**config.mk**
```make
export PLATFORM = asap7
export DESIGN_NAME = game_ctrl
export DESIGN_NICKNAME = d
export VERILOG_FILES = /design/src/rtl/game_ctrl.sv
export SDC_FILE = /design/constraint.sdc
export NUM_CORES = 1
export LEC_CHECK = 0
export ABC_AREA = 1
export BUFFER_PORTS_ARGS = -buffer_cell BUFx3_ASAP7_75t_R
export CORE_MARGIN = 0.75
export CORE_UTILIZATION = 40
export CORNER = TC
export DETAILED_ROUTE_END_ITERATION = 16
export PLACE_DENSITY_LB_ADDON = 0.1
export SYNTH_ARGS = -nofsm -noshare
export SYNTH_HDL_FRONTEND = slang
export SYNTH_SLANG_ARGS = --single-unit
```
**constraint.sdc**
```tcl
# times in ps, capacitances in fF
create_clock -name clk -period 950 [get_ports clk]
set_input_delay 47.5 -clock clk [delete_from_list [all_inputs] [get_ports clk]]
set_output_delay 47.5 -clock clk [all_outputs]
set_load 2 [all_outputs]
```
**src/rtl/game_ctrl.sv**
```systemverilog
// rtl/game_ctrl.sv - game phase sequencer for the ball/brick datapath
//
// Purpose: steps the game through idle, level load, aim, play, pause,
// game-over and all-clear phases; owns level, lives, launch angle and the
// ball step period. Every output is a register.
//
// Ports:
//   clk        system clock
//   rst        asynchronous active-low reset
//   btn_start  debounced start button level (clk-synchronous)
//   btn_left   debounced left button level (clk-synchronous)
//   btn_right  debounced right button level (clk-synchronous)
//   dead       ball lost, held by the datapath until it sees AIM
//   win        bricks cleared, held by the datapath until it sees AIM
//   state      0 IDLE, 1 LOAD, 2 AIM, 3 PLAY, 4 OVER, 5 CLEAR, 6 PAUSE
//   level      current level
//   angle      launch angle 0..5
//   period     ball step period in clocks
//   lives      remaining lives
//   game_over  high in OVER
//   all_clear  high in CLEAR
module game_ctrl #(
  parameter int unsigned INIT_LIVES    = 3,
  parameter int unsigned NUM_LEVELS    = 6,
  parameter int unsigned BASE_PERIOD   = 500000,
  parameter int unsigned PERIOD_STEP   = 50000,
  parameter int unsigned MIN_PERIOD    = 100000,
  parameter int unsigned ANGLE_DEFAULT = 4
) (
  input  logic        clk,
  input  logic        rst,
  input  logic        btn_start,
  input  logic        btn_left,
  input  logic        btn_right,
  input  logic        dead,
  input  logic        win,
  output logic [2:0]  state,
  output logic [2:0]  level,
  output logic [2:0]  angle,
  output logic [19:0] period,
  output logic [1:0]  lives,
  output logic        game_over,
  output logic        all_clear
);

  typedef enum logic [2:0] {
    S_IDLE  = 3'd0,
    S_LOAD  = 3'd1,
    S_AIM   = 3'd2,
    S_PLAY  = 3'd3,
    S_OVER  = 3'd4,
    S_CLEAR = 3'd5,
    S_PAUSE = 3'd6
  } state_t;

  localparam logic [2:0]  LVL_MAX    = 3'(NUM_LEVELS - 1);
  localparam logic [2:0]  ANG_MAX    = 3'd5;
  localparam logic [2:0]  ANG_DEF    = 3'(ANGLE_DEFAULT);
  localparam logic [1:0]  LIVES_INIT = 2'(INIT_LIVES);
  localparam logic [19:0] P_BASE     = 20'(BASE_PERIOD);
  localparam logic [20:0] P_STEP     = 21'(PERIOD_STEP);
  localparam logic [20:0] P_MIN      = 21'(MIN_PERIOD);

  state_t      state_q, state_d;
  logic [2:0]  level_d, angle_d;
  logic [19:0] period_d;
  logic [1:0]  lives_d;
  logic        game_over_d, all_clear_d;
  logic [1:0]  load_cnt_q, load_cnt_d;
  logic        armed_q, armed_d;
  logic        prev_start, prev_left, prev_right;
  logic        start_e, left_e, right_e;
  logic [20:0] p_diff;

  assign state   = state_q;
  assign start_e = btn_start & ~prev_start;
  assign left_e  = btn_left  & ~prev_left;
  assign right_e = btn_right & ~prev_right;

  // History regs come out of reset at 1 so a button held through reset
  // does not look like a fresh press.
  always_ff @(posedge clk or negedge rst) begin
    if (!rst) begin
      state_q    <= S_IDLE;
      level      <= 3'd0;
      angle      <= ANG_DEF;
      period     <= P_BASE;
      lives      <= LIVES_INIT;
      game_over  <= 1'b0;
      all_clear  <= 1'b0;
      load_cnt_q <= 2'd0;
      armed_q    <= 1'b0;
      prev_start <= 1'b1;
      prev_left  <= 1'b1;
      prev_right <= 1'b1;
    end else begin
      state_q    <= state_d;
      level      <= level_d;
      angle      <= angle_d;
      period     <= period_d;
      lives      <= lives_d;
      game_over  <= game_over_d;
      all_clear  <= all_clear_d;
      load_cnt_q <= load_cnt_d;
      armed_q    <= armed_d;
      prev_start <= btn_start;
      prev_left  <= btn_left;
      prev_right <= btn_right;
    end
  end

  always_comb begin
    state_d    = state_q;
    level_d    = level;
    angle_d    = angle;
    period_d   = period;
    lives_d    = lives;
    load_cnt_d = load_cnt_q;
    armed_d    = armed_q;
    // 21-bit difference: bit 20 set means the step would underflow.
    p_diff     = {1'b0, period} - P_STEP;

    case (state_q)
      S_IDLE: begin
        if (left_e && !right_e && level != 3'd0)
          level_d = level - 3'd1;
        else if (right_e && !left_e && level != LVL_MAX)
          level_d = level + 3'd1;
        if (start_e) begin
          lives_d    = LIVES_INIT;
          period_d   = P_BASE;
          load_cnt_d = 2'd0;
          state_d    = S_LOAD;
        end
      end
      S_LOAD: begin
        if (load_cnt_q == 2'd1)
          state_d = S_AIM;
        else
          load_cnt_d = load_cnt_q + 2'd1;
      end
      S_AIM: begin
        if (left_e && !right_e && angle != 3'd0)
          angle_d = angle - 3'd1;
        else if (right_e && !left_e && angle != ANG_MAX)
          angle_d = angle + 3'd1;
        if (start_e) begin
          armed_d = 1'b0;
          state_d = S_PLAY;
        end
      end
      S_PLAY: begin
        // The entry cycle only arms; dead/win may still be stale from the
        // datapath's view of the previous phase.
        armed_d = 1'b1;
        if (armed_q && win) begin
          if (level == LVL_MAX) begin
            state_d = S_CLEAR;
          end else begin
            level_d    = level + 3'd1;
            period_d   = (p_diff[20] || p_diff < P_MIN) ? P_MIN[19:0] : p_diff[19:0];
            load_cnt_d = 2'd0;
            state_d    = S_LOAD;
          end
        end else if (armed_q && dead) begin
          if (lives <= 2'd1) begin
            lives_d = 2'd0;
            state_d = S_OVER;
          end else begin
            lives_d = lives - 2'd1;
            state_d = S_AIM;
          end
        end else if (start_e) begin
          state_d = S_PAUSE;
        end
      end
      S_PAUSE: begin
        if (start_e) begin
          armed_d = 1'b0;
          state_d = S_PLAY;
        end
      end
      S_OVER, S_CLEAR: begin
        if (start_e)
          state_d = S_IDLE;
      end
      default: state_d = S_IDLE;
    endcase

    // Keeps angle at its default for every cycle spent in IDLE.
    if (state_d == S_IDLE)
      angle_d = ANG_DEF;
    game_over_d = (state_d == S_OVER);
    all_clear_d = (state_d == S_CLEAR);
  end

endmodule

```
==> results of run 1 <==
==> metal layers <==
metal	wire (um)	up-vias	global-route usage (%)
M4	47	27	2.301
M3	334	99	14.69
M1	-	1005	-
M5	18	0	1.880
M6	0	0	0
M7	0	-	0
M2	255	1371	14.63
==> path summary, 6_finish.rpt <==
| check | start | endpoint | slack, ps |
|---|---|---|---|
| max | state[1]$_DFF_PN0_ | period[6]$_DFFE_PN0P_ | 547 |
| min | rst | period[11]$_DFFE_PN0P_ | 5 |
| max reg2reg | state[1]$_DFF_PN0_ | period[6]$_DFFE_PN0P_ | 547 |
| min reg2reg | load_cnt_q[1]$_DFFE_PN0P_ | load_cnt_q[1]$_DFFE_PN0P_ | 60 |
| max in group asynchronous | rst | period[18]$_DFFE_PN1P_ | 877 |
| min in group clk | btn_start | prev_start$_DFF_PN1_ | 7 |
==> kinds of logic after synthesis <==
group                  synth area share (%)
buffers and inverters                 10.83
flip-flops                            36.10
AO/OA/AOI/OAI                         18.09
XOR/XNOR                              5.672
AND/OR/NAND/NOR                       29.08
other                                0.2380
==> power by group through the flow <==
stage | clock network, mW | registers [mW] | logic, mW
after floorplan | 0 | 0.0745 | 0.174
after global placement | 0 | 0.0788 | 0.197
after detailed placement | 0 | 0.0789 | 0.197
after CTS | 0.0284 | 0.0776 | 0.198
after global routing | 0.0296 | 0.0788 | 0.207
final | 0.0278 | 0.0774 | 0.196
==> registers in the layout (all words and copies together) (netlist names) <==
name	flops
armed_q	1
prev_right	1
period	16
angle	3
game_over	1
prev_start	1
prev_left	1
load_cnt_q	2
level	3
all_clear	1
lives	2
state	3
==> cell type report <==
type                            instances  area (um2)
Fill cell                             540       46.99
Multi-Input combinational cell        186       19.42
Sequential cell                        35       13.27
Timing Repair Buffer                   38       3.281
Inverter                               59       2.829
Tap cell                               70       2.041
Tie cell                               39       1.706
Clock buffer                            8      0.7873
==> cell usage after synthesis, drive strengths merged <==
master / n / area share (%)
INV: 59 / 7.7
NAND2: 39 / 9.8
DFFASRHQN: 35 / 36
NOR2: 31 / 8.3
AND2: 17 / 4.0
OAI21: 17 / 5.4
AOI21: 16 / 5.1
AO21: 13 / 3.1
XOR2: 12 / 5.2
BUF: 10 / 3.1
OA21: 10 / 2.8
AND3: 9 / 2.1
OR3: 6 / 1.4
NAND3: 4 / 1.7
OR4: 4 / 1.1
OA211: 2 / 0.63
AND4: 1 / 0.28
AO22: 1 / 0.36
AO32: 1 / 0.32
OA22: 1 / 0.40
OR2: 1 / 0.24
TIEHI: 1 / 0.12
TIELO: 1 / 0.12
XNOR2: 1 / 0.44
==> impl_metrics.env, run 1 <==
export IMPL_max_slew_margin_pct=60.49
export IMPL_cts_buffers_inserted=5
export IMPL_cp_required_ps=983
export IMPL_run_status="finished, final reports clean"
export IMPL_irDropWorstVdd_mv=2.000
export IMPL_cts_root_buf="BUFx2"
export IMPL_dp_hpwl_um=522.5
export IMPL_netSwitchingFraction_pct=47.75
export IMPL_critPathMaxStageDelay_ps=81
export IMPL_cp_end_kind="flip-flop"
export IMPL_drt_iter0_markers=35
export IMPL_clockPowerShare_pct=9.2
export IMPL_setup_viol=0
export IMPL_p_seq_share_pct=25.7
export IMPL_path_depth=9
export IMPL_crit_fanout=11
export IMPL_fin_crit_ps=402.7
export IMPL_drt_wirelength_per_cell_um=1.508
export IMPL_fin_crit_sh_pct=42.39
export IMPL_switching_power_mw=0.1439
export IMPL_synth_seq_cells=35
export IMPL_post_place_ws_ps=546.2
export IMPL_synth_area_um2=36.76
export IMPL_max_freq_mhz=2483
export IMPL_dp_cells=424
export IMPL_portBuffers=35
export IMPL_drv_slew=0
export IMPL_cpMaxStageDelayCell="DFFASRHQNx1"
export IMPL_cts_tree="done"
export IMPL_num_rows=35
export IMPL_syn_avg_cell_area_um2=0.1259
export IMPL_maxCapViolCount=0
export IMPL_core_um2=90.32
export IMPL_layout_common_cells="INVx1 (53), NAND2x1 (36), DFFASRHQNx1 (35), TIEHIx1 (35), BUFx3 (35)"
export IMPL_grt_max_degree=36
export IMPL_crit_chain="INVx2, NAND2x2, NOR2x2, AND3x1, NOR2x2, NOR2x2, OA21x2, XOR2x2, AOI21x1"
export IMPL_overflow=0
export IMPL_n_antenna_cell=0
export IMPL_leakage_nw=33.97
export IMPL_clkLatencyLatePin_ps=52
export IMPL_dpl_instance_area_um2=42.33
export IMPL_fin_skew_ps=5.671
export IMPL_total_power_mw=0.3015
export IMPL_pin_count=40
export IMPL_routed_via_density=5.752
export IMPL_r2r_cells=9
export IMPL_critical_path_top_delay_family="simple AND/OR/NAND/NOR gates"
export IMPL_holdWs_ps=4.882
export IMPL_path_class="reg2reg"
export IMPL_grt_pass1_vias=2441
export IMPL_yosys_cell_types_count=34
export IMPL_place_gp_congestion=0.5296
export IMPL_postRouteAntennaNets=0
export IMPL_die_area_um2=122.9
export IMPL_firstDrtPassIters=2
export IMPL_power_density_nw_per_um2=6957
export IMPL_yosysWarnings=1
export IMPL_rsz0062_at_grt="no"
export IMPL_synth_cells=292
export IMPL_fin_ws_ps=547.3
export IMPL_worst_path_buf_inv=1
export IMPL_p_int_mw=0.1575
export IMPL_final_area_um2=43.33
export IMPL_holdBufCountCts=3
export IMPL_cts_sinks=35
export IMPL_startpoint_type="flip-flop"
export IMPL_fp_dieW_um=11.09
export IMPL_max_slew_worst_pin_slew_ps=126.4
export IMPL_die_h_um=11.09
export IMPL_layout_commonest_cell="INVx1"
export IMPL_finish_utilization_pct=47.97
export IMPL_route_vias_total=2502
export IMPL_power_frac_comb_pct=65.1
export IMPL_drc=0
export IMPL_ys_seq_area_share_pct=36.10
export IMPL_min_path_type="in2async"
export IMPL_initial_core_util_pct=40.69
export IMPL_grt_use_total_pct=6.906
export IMPL_final_cells=435
export IMPL_layout_area_overhead_vs_synth_pct=17.89
export IMPL_cts_setup_buffers=0
export IMPL_crit_top_cell="NOR2x2"
export IMPL_htreeDepth=2
export IMPL_path_clk_slew_ps=34
export IMPL_cp_data_arrival_time_ps=436
export IMPL_hold_viol=0
export IMPL_layout_drive_gt1_share_pct=29.04
export IMPL_grt_first_pass_wirelength_mm=1.099
export IMPL_cts_resized_gates=0
export IMPL_cts_path_max_buffers=2
export IMPL_fin_nets=371
export IMPL_drt_total_wl_um=656
export IMPL_fin_setup_tns_ps=0
No activity file was read; power rests on OpenSTA's default activity.
==> run 2: changes to the inputs <==
==> constraint.sdc (replaced) <==
# times in ps, capacitances in fF
create_clock -name clk -period 380 [get_ports clk]
set_input_delay 19 -clock clk [delete_from_list [all_inputs] [get_ports clk]]
set_output_delay 19 -clock clk [all_outputs]
set_load 2 [all_outputs]
==> run 2 against run 1 <==
Clock power up 140%. Clock-buffer cell count unchanged. Global-route usage up 0.51 points. Cell area up 2.3%. Combinational power rose to 2.6 times the previous value. Worst setup slack worse by 520 ps. Core utilization up 1.1 points. Sequential power up 150%. Via count up 3.2%. Critical path depth up 1. Largest power group unchanged. Clock skew down 0.15 ps. Wire length up 6.7%.
==> impl_metrics.env, run 2 (same netlist as run 1, synthesis figures left out) <==
export IMPL_fin_nets=385
export IMPL_num_rows=35
export IMPL_startpoint_type="flip-flop"
export IMPL_startpoint="period[6]$_DFFE_PN0P_"
export IMPL_firstDrtPassIters=4
export IMPL_wl_m2_um=279
export IMPL_wl_m3_um=360
export IMPL_n_antenna_cell=0
export IMPL_cts_buffers_inserted=5
export IMPL_grt_use_total_pct=7.416
export IMPL_routed_via_density=5.748
export IMPL_top_register="period"
export IMPL_max_slew_margin_pct=66.55
export IMPL_leakage_nw=35.23
export IMPL_cts_resized_gates=0
export IMPL_whs_path_depth=4
export IMPL_fin_ws_ps=22.67
export IMPL_htreeDepth=2
export IMPL_drc=0
export IMPL_place_gp_congestion=0.5381
export IMPL_layout_area_overhead_vs_synth_pct=20.63
export IMPL_cts_setup_buffers=0
export IMPL_core_um2=90.32
export IMPL_layout_drive_gt1_share_pct=31.66
export IMPL_cp_end_kind="flip-flop"
export IMPL_clkLatencyLatePin_ps=53
export IMPL_rsz0062_at_grt="no"
export IMPL_fp_dieW_um=11.09
export IMPL_crit_fanout=5
export IMPL_power_density_nw_per_um2=17120
export IMPL_cts_path_max_buffers=2
export IMPL_grt_max_degree=23
export IMPL_postRouteAntennaNets=0
export IMPL_cp_required_ps=413
export IMPL_cp_data_arrival_time_ps=390
export IMPL_maxCapViolCount=0
export IMPL_layout_common_cells="INVx1 (53), BUFx3 (39), NAND2x1 (36)"
export IMPL_dpl_instance_area_um2=42.68
export IMPL_grt_first_pass_wirelength_mm=1.175
export IMPL_final_cells=449
export IMPL_cts_tree="done"
export IMPL_cts_root_buf="BUFx2"
export IMPL_irDropWorstVdd_mv=4.063
export IMPL_fin_crit_sh_pct=94.03
export IMPL_drt_iter0_markers=45
export IMPL_run_status="finished, final reports clean"
export IMPL_min_from="btn_left"
export IMPL_dp_hpwl_um=537.5
export IMPL_pin_count=40
export IMPL_wl_m4_um=42
export IMPL_largest_reg_flops=16
export IMPL_path_clk_slew_ps=34
export IMPL_die_h_um=11.09
export IMPL_dp_cells=428
export IMPL_die_area_um2=122.9
export IMPL_final_area_um2=44.34
export IMPL_min_path_type="in2reg"
export IMPL_cts_sinks=35
export IMPL_path_class="reg2reg"
export IMPL_fin_setup_tns_ps=0
export IMPL_route_vias_total=2581
export IMPL_drt_total_wl_um=700
export IMPL_setup_viol=0
export IMPL_r2r_start="period[6]$_DFFE_PN0P_"
export IMPL_overflow=0
export IMPL_finish_utilization_pct=49.09
export IMPL_fin_crit_ps=357.3
export IMPL_grt_pass1_vias=2541
export IMPL_post_place_ws_ps=22.89
export IMPL_drv_slew=0
export IMPL_max_slew_worst_pin_slew_ps=107.0
export IMPL_initial_core_util_pct=40.69
export IMPL_max_freq_mhz=2799
export IMPL_drt_wirelength_per_cell_um=1.559
export IMPL_hold_viol=0
export IMPL_layout_commonest_cell="INVx1"
export IMPL_fin_skew_ps=5.517
export IMPL_r2r_cells=10
export IMPL_portBuffers=35
-- run 2: changes by cell type in the layout (fill, tap and decap cells not counted), sizes merged --
cell	change
BUF	+14
-- run 2: cell type report --
type / instances / area, um2
Multi-Input combinational cell: 186 / 19.42
Tap cell: 70 / 2.041
Clock buffer: 8 / 0.7144
Fill cell: 546 / 45.99
Timing Repair Buffer: 52 / 4.359
Inverter: 59 / 2.829
Sequential cell: 35 / 13.27
Tie cell: 39 / 1.706
-- run 2: timing repair --
action / CTS / global route
setup endpoints to repair: 0 / 0
hold buffers: 12 / 1
endpoints found under the hold margin: 38 / 7
-- run 2: worst max-delay path, stage by stage, from the launching register on --
cell,delay [ps]
DFFASRHQNx1,80
AOI21x1,35
NOR2x1,28
INVx1,13
AO21x2,27
NOR2x2,17
NAND2x1,25
NOR2x1,22
AOI21x1,43
NAND2x2,28
OAI21x1,17
-- run 2: metrics by stage --
stage | power, mW | hold slack (ps)
after floorplan | 0.6214 | -7.668
after global placement | 0.6978 | 23.82
after detailed placement | 0.6975 | 23.85
after CTS | 0.7658 | 0.5225
after global routing | 0.7969 | 7.067
final | 0.7592 | 11.48
-- run 2: power breakdown --
part	switching, mW	internal, mW	total, mW
clock network	0.0371	0.0295	0.0667
registers	0.0436	0.148	0.192
logic	0.282	0.218	0.500
-- run 2: layer usage --
layer / vias up / share of wire [%] / track usage (%)
M2: 1424 / 40 / 15.99
M3: 97 / 51 / 15.89
M6: 0 / 0 / 0
M5: 0 / 2.6 / 1.743
M1: 1033 / - / -
M7: - / 0 / 0
M4: 27 / 6.0 / 2.301
-- run 2: path summary, 6_finish.rpt --
path	endpoint	slack (ps)
max in group asynchronous	period[12]$_DFFE_PN0P_	276
hold / removal	prev_left$_DFF_PN1_	11
setup reg to reg	period[12]$_DFFE_PN0P_	23
setup / recovery	period[12]$_DFFE_PN0P_	23
min in group asynchronous	period[13]$_DFFE_PN1P_	17
hold reg to reg	load_cnt_q[1]$_DFFE_PN0P_	60
==> run 3: changes to the inputs <==
--- a/config.mk
+++ b/config.mk
@@ -8,7 +8,7 @@
 export ABC_AREA = 1
 export BUFFER_PORTS_ARGS = -buffer_cell BUFx3_ASAP7_75t_R
 export CORE_MARGIN = 0.75
-export CORE_UTILIZATION = 40
+export CORE_UTILIZATION = 53
 export CORNER = TC
 export DETAILED_ROUTE_END_ITERATION = 16
 export PLACE_DENSITY_LB_ADDON = 0.1
==> run 3 against run 2 <==
Worst setup slack better by 11 ps. Clock skew is 0.33 ps lower. Sequential share of layout area is 0.24 points higher. Power about the same. Maximum frequency grew 3.3%. Highest routed layer unchanged.
==> impl_metrics.env, run 3 (same netlist as run 1, synthesis figures left out) <==
export IMPL_layout_common_cells="INVx1 (53), BUFx3 (38), NAND2x1 (36)"
export IMPL_core_um2=67.36
export IMPL_min_path_type="in2reg"
export IMPL_fin_crit_ps=346.0
export IMPL_fin_nets=384
export IMPL_fillers=410
export IMPL_irDropWorstVdd_mv=3.919
export IMPL_maxCapViolCount=0
export IMPL_path_clk_slew_ps=33
export IMPL_max_slew_margin_pct=68.99
export IMPL_max_slew_worst_pin_slew_ps=99.25
export IMPL_pin_count=40
export IMPL_drc=0
export IMPL_postRouteAntennaNets=0
export IMPL_drv_slew=0
export IMPL_power_density_nw_per_um2=17270
export IMPL_overflow=0
export IMPL_cp_required_ps=413
export IMPL_cp_data_arrival_time_ps=379
export IMPL_rsz0062_at_grt="no"
export IMPL_layout_commonest_cell="INVx1"
export IMPL_die_area_um2=96.57
export IMPL_startpoint_type="flip-flop"
export IMPL_final_area_um2=43.99
export IMPL_setup_viol=0
export IMPL_firstDrtPassIters=3
export IMPL_run_status="finished, final reports clean"
export IMPL_dp_hpwl_um=497.5
export IMPL_die_h_um=9.827
export IMPL_multi_input_area_um2=19.42
export IMPL_num_rows=30
export IMPL_cts_path_max_buffers=2
export IMPL_cts_tree="done"
export IMPL_grt_first_pass_wirelength_mm=1.085
export IMPL_clkLatencyLatePin_ps=52
export IMPL_finish_utilization_pct=65.30
export IMPL_cts_setup_buffers=0
export IMPL_layout_area_overhead_vs_synth_pct=19.68
export IMPL_portBuffers=35
export IMPL_cts_sinks=35
export IMPL_routed_via_density=5.924
export IMPL_drt_wirelength_per_cell_um=1.446
export IMPL_grt_pass1_vias=2441
export IMPL_leakage_nw=35.15
export IMPL_max_freq_mhz=2890
export IMPL_drt_total_wl_um=632
export IMPL_largest_reg_flops=16
export IMPL_fin_skew_ps=5.184
export IMPL_fin_crit_sh_pct=91.04
export IMPL_cts_root_buf="BUFx2"
export IMPL_dpl_instance_area_um2=42.30
export IMPL_cts_buffers_inserted=5
export IMPL_path_class="reg2reg"
export IMPL_crit_fanout=5
export IMPL_grt_max_degree=23
export IMPL_r2r_slack_ps=34
export IMPL_htreeDepth=2
export IMPL_top_register="period"
export IMPL_fin_setup_tns_ps=0
export IMPL_grt_use_total_pct=8.675
export IMPL_initial_core_util_pct=54.57
export IMPL_place_gp_congestion=0.5670
export IMPL_regArea_um2=13.27
export IMPL_fp_dieW_um=9.827
export IMPL_hold_viol=0
export IMPL_layout_drive_gt1_share_pct=31.30
export IMPL_drt_iter0_markers=22
export IMPL_route_vias_total=2589
export IMPL_cp_end_kind="flip-flop"
export IMPL_n_antenna_cell=0
-- run 3: cell count changes in the layout (fill, tap and decap cells not counted) --
cell and change:
BUFx3 -1, BUFx2 -2, BUFx8 +1
-- run 3: power by group --
group	internal, mW	switching (mW)	leakage, nW
logic	0.217	0.281	28.3
registers	0.149	0.0449	5.98
clock network	0.0332	0.0352	0.887
-- run 3: cell type report --
type	instances	area share [%]
timing repair buffer	51	9.712
tie	39	3.878
multi-input combinational	186	44.15
clock buffer	7	1.690
tap	60	3.977
inverter	59	6.430
sequential	35	30.16
-- run 3: final timing paths --
check / from / to / cells past startpoint
max reg2reg: period[6]$_DFFE_PN0P_ / period[4]$_DFFE_PN0P_ / 10
min: btn_start / prev_start$_DFF_PN1_ / 4
max in group asynchronous: rst / period[12]$_DFFE_PN0P_ / 5
min in group asynchronous: rst / prev_right$_DFF_PN1_ / 4
min reg2reg: load_cnt_q[1]$_DFFE_PN0P_ / load_cnt_q[1]$_DFFE_PN0P_ / 1
max: period[6]$_DFFE_PN0P_ / period[4]$_DFFE_PN0P_ / 10
-- run 3: worst max-delay path, cell delays in order, from the launching register on --
cell and delay, ps:
DFFASRHQNx1 79, AOI21x1 35, NOR2x1 27, INVx1 13, AO21x2 27, NOR2x2 17
NAND2x1 24, NOR2x1 21, AOI21x1 38, NAND2x2 28, AOI21x1 17
-- run 3: what timing repair did --
action                    4_1_cts  5_1_grt
resized for setup               0        0
hold endpoints to repair       38        0
hold buffers                   13        0
-- run 3: stage by stage --
stage / hold slack [ps] / instances / total power, mW / setup slack, ps
6_report: 12.57 / 437 / 0.7597 / 34.03
5_1_grt: 8.952 / 437 / 0.7937 / 16.24
4_1_cts: 11.24 / 437 / 0.7636 / 32.80
3_5_place_dp: 24.04 / 417 / 0.6936 / 33.62
3_3_place_gp: 23.74 / 417 / 0.6925 / 36.83
2_1_floorplan: -7.668 / 329 / 0.6214 / 58.28
-- run 3: metal layers --
layer	GRT usage, %	vias up	routed length (um)
M5	2.785	0	21
M3	17.85	133	317
M7	0	-	0
M6	0	0	0
M1	-	1030	-
M4	2.499	29	56
M2	19.15	1397	237
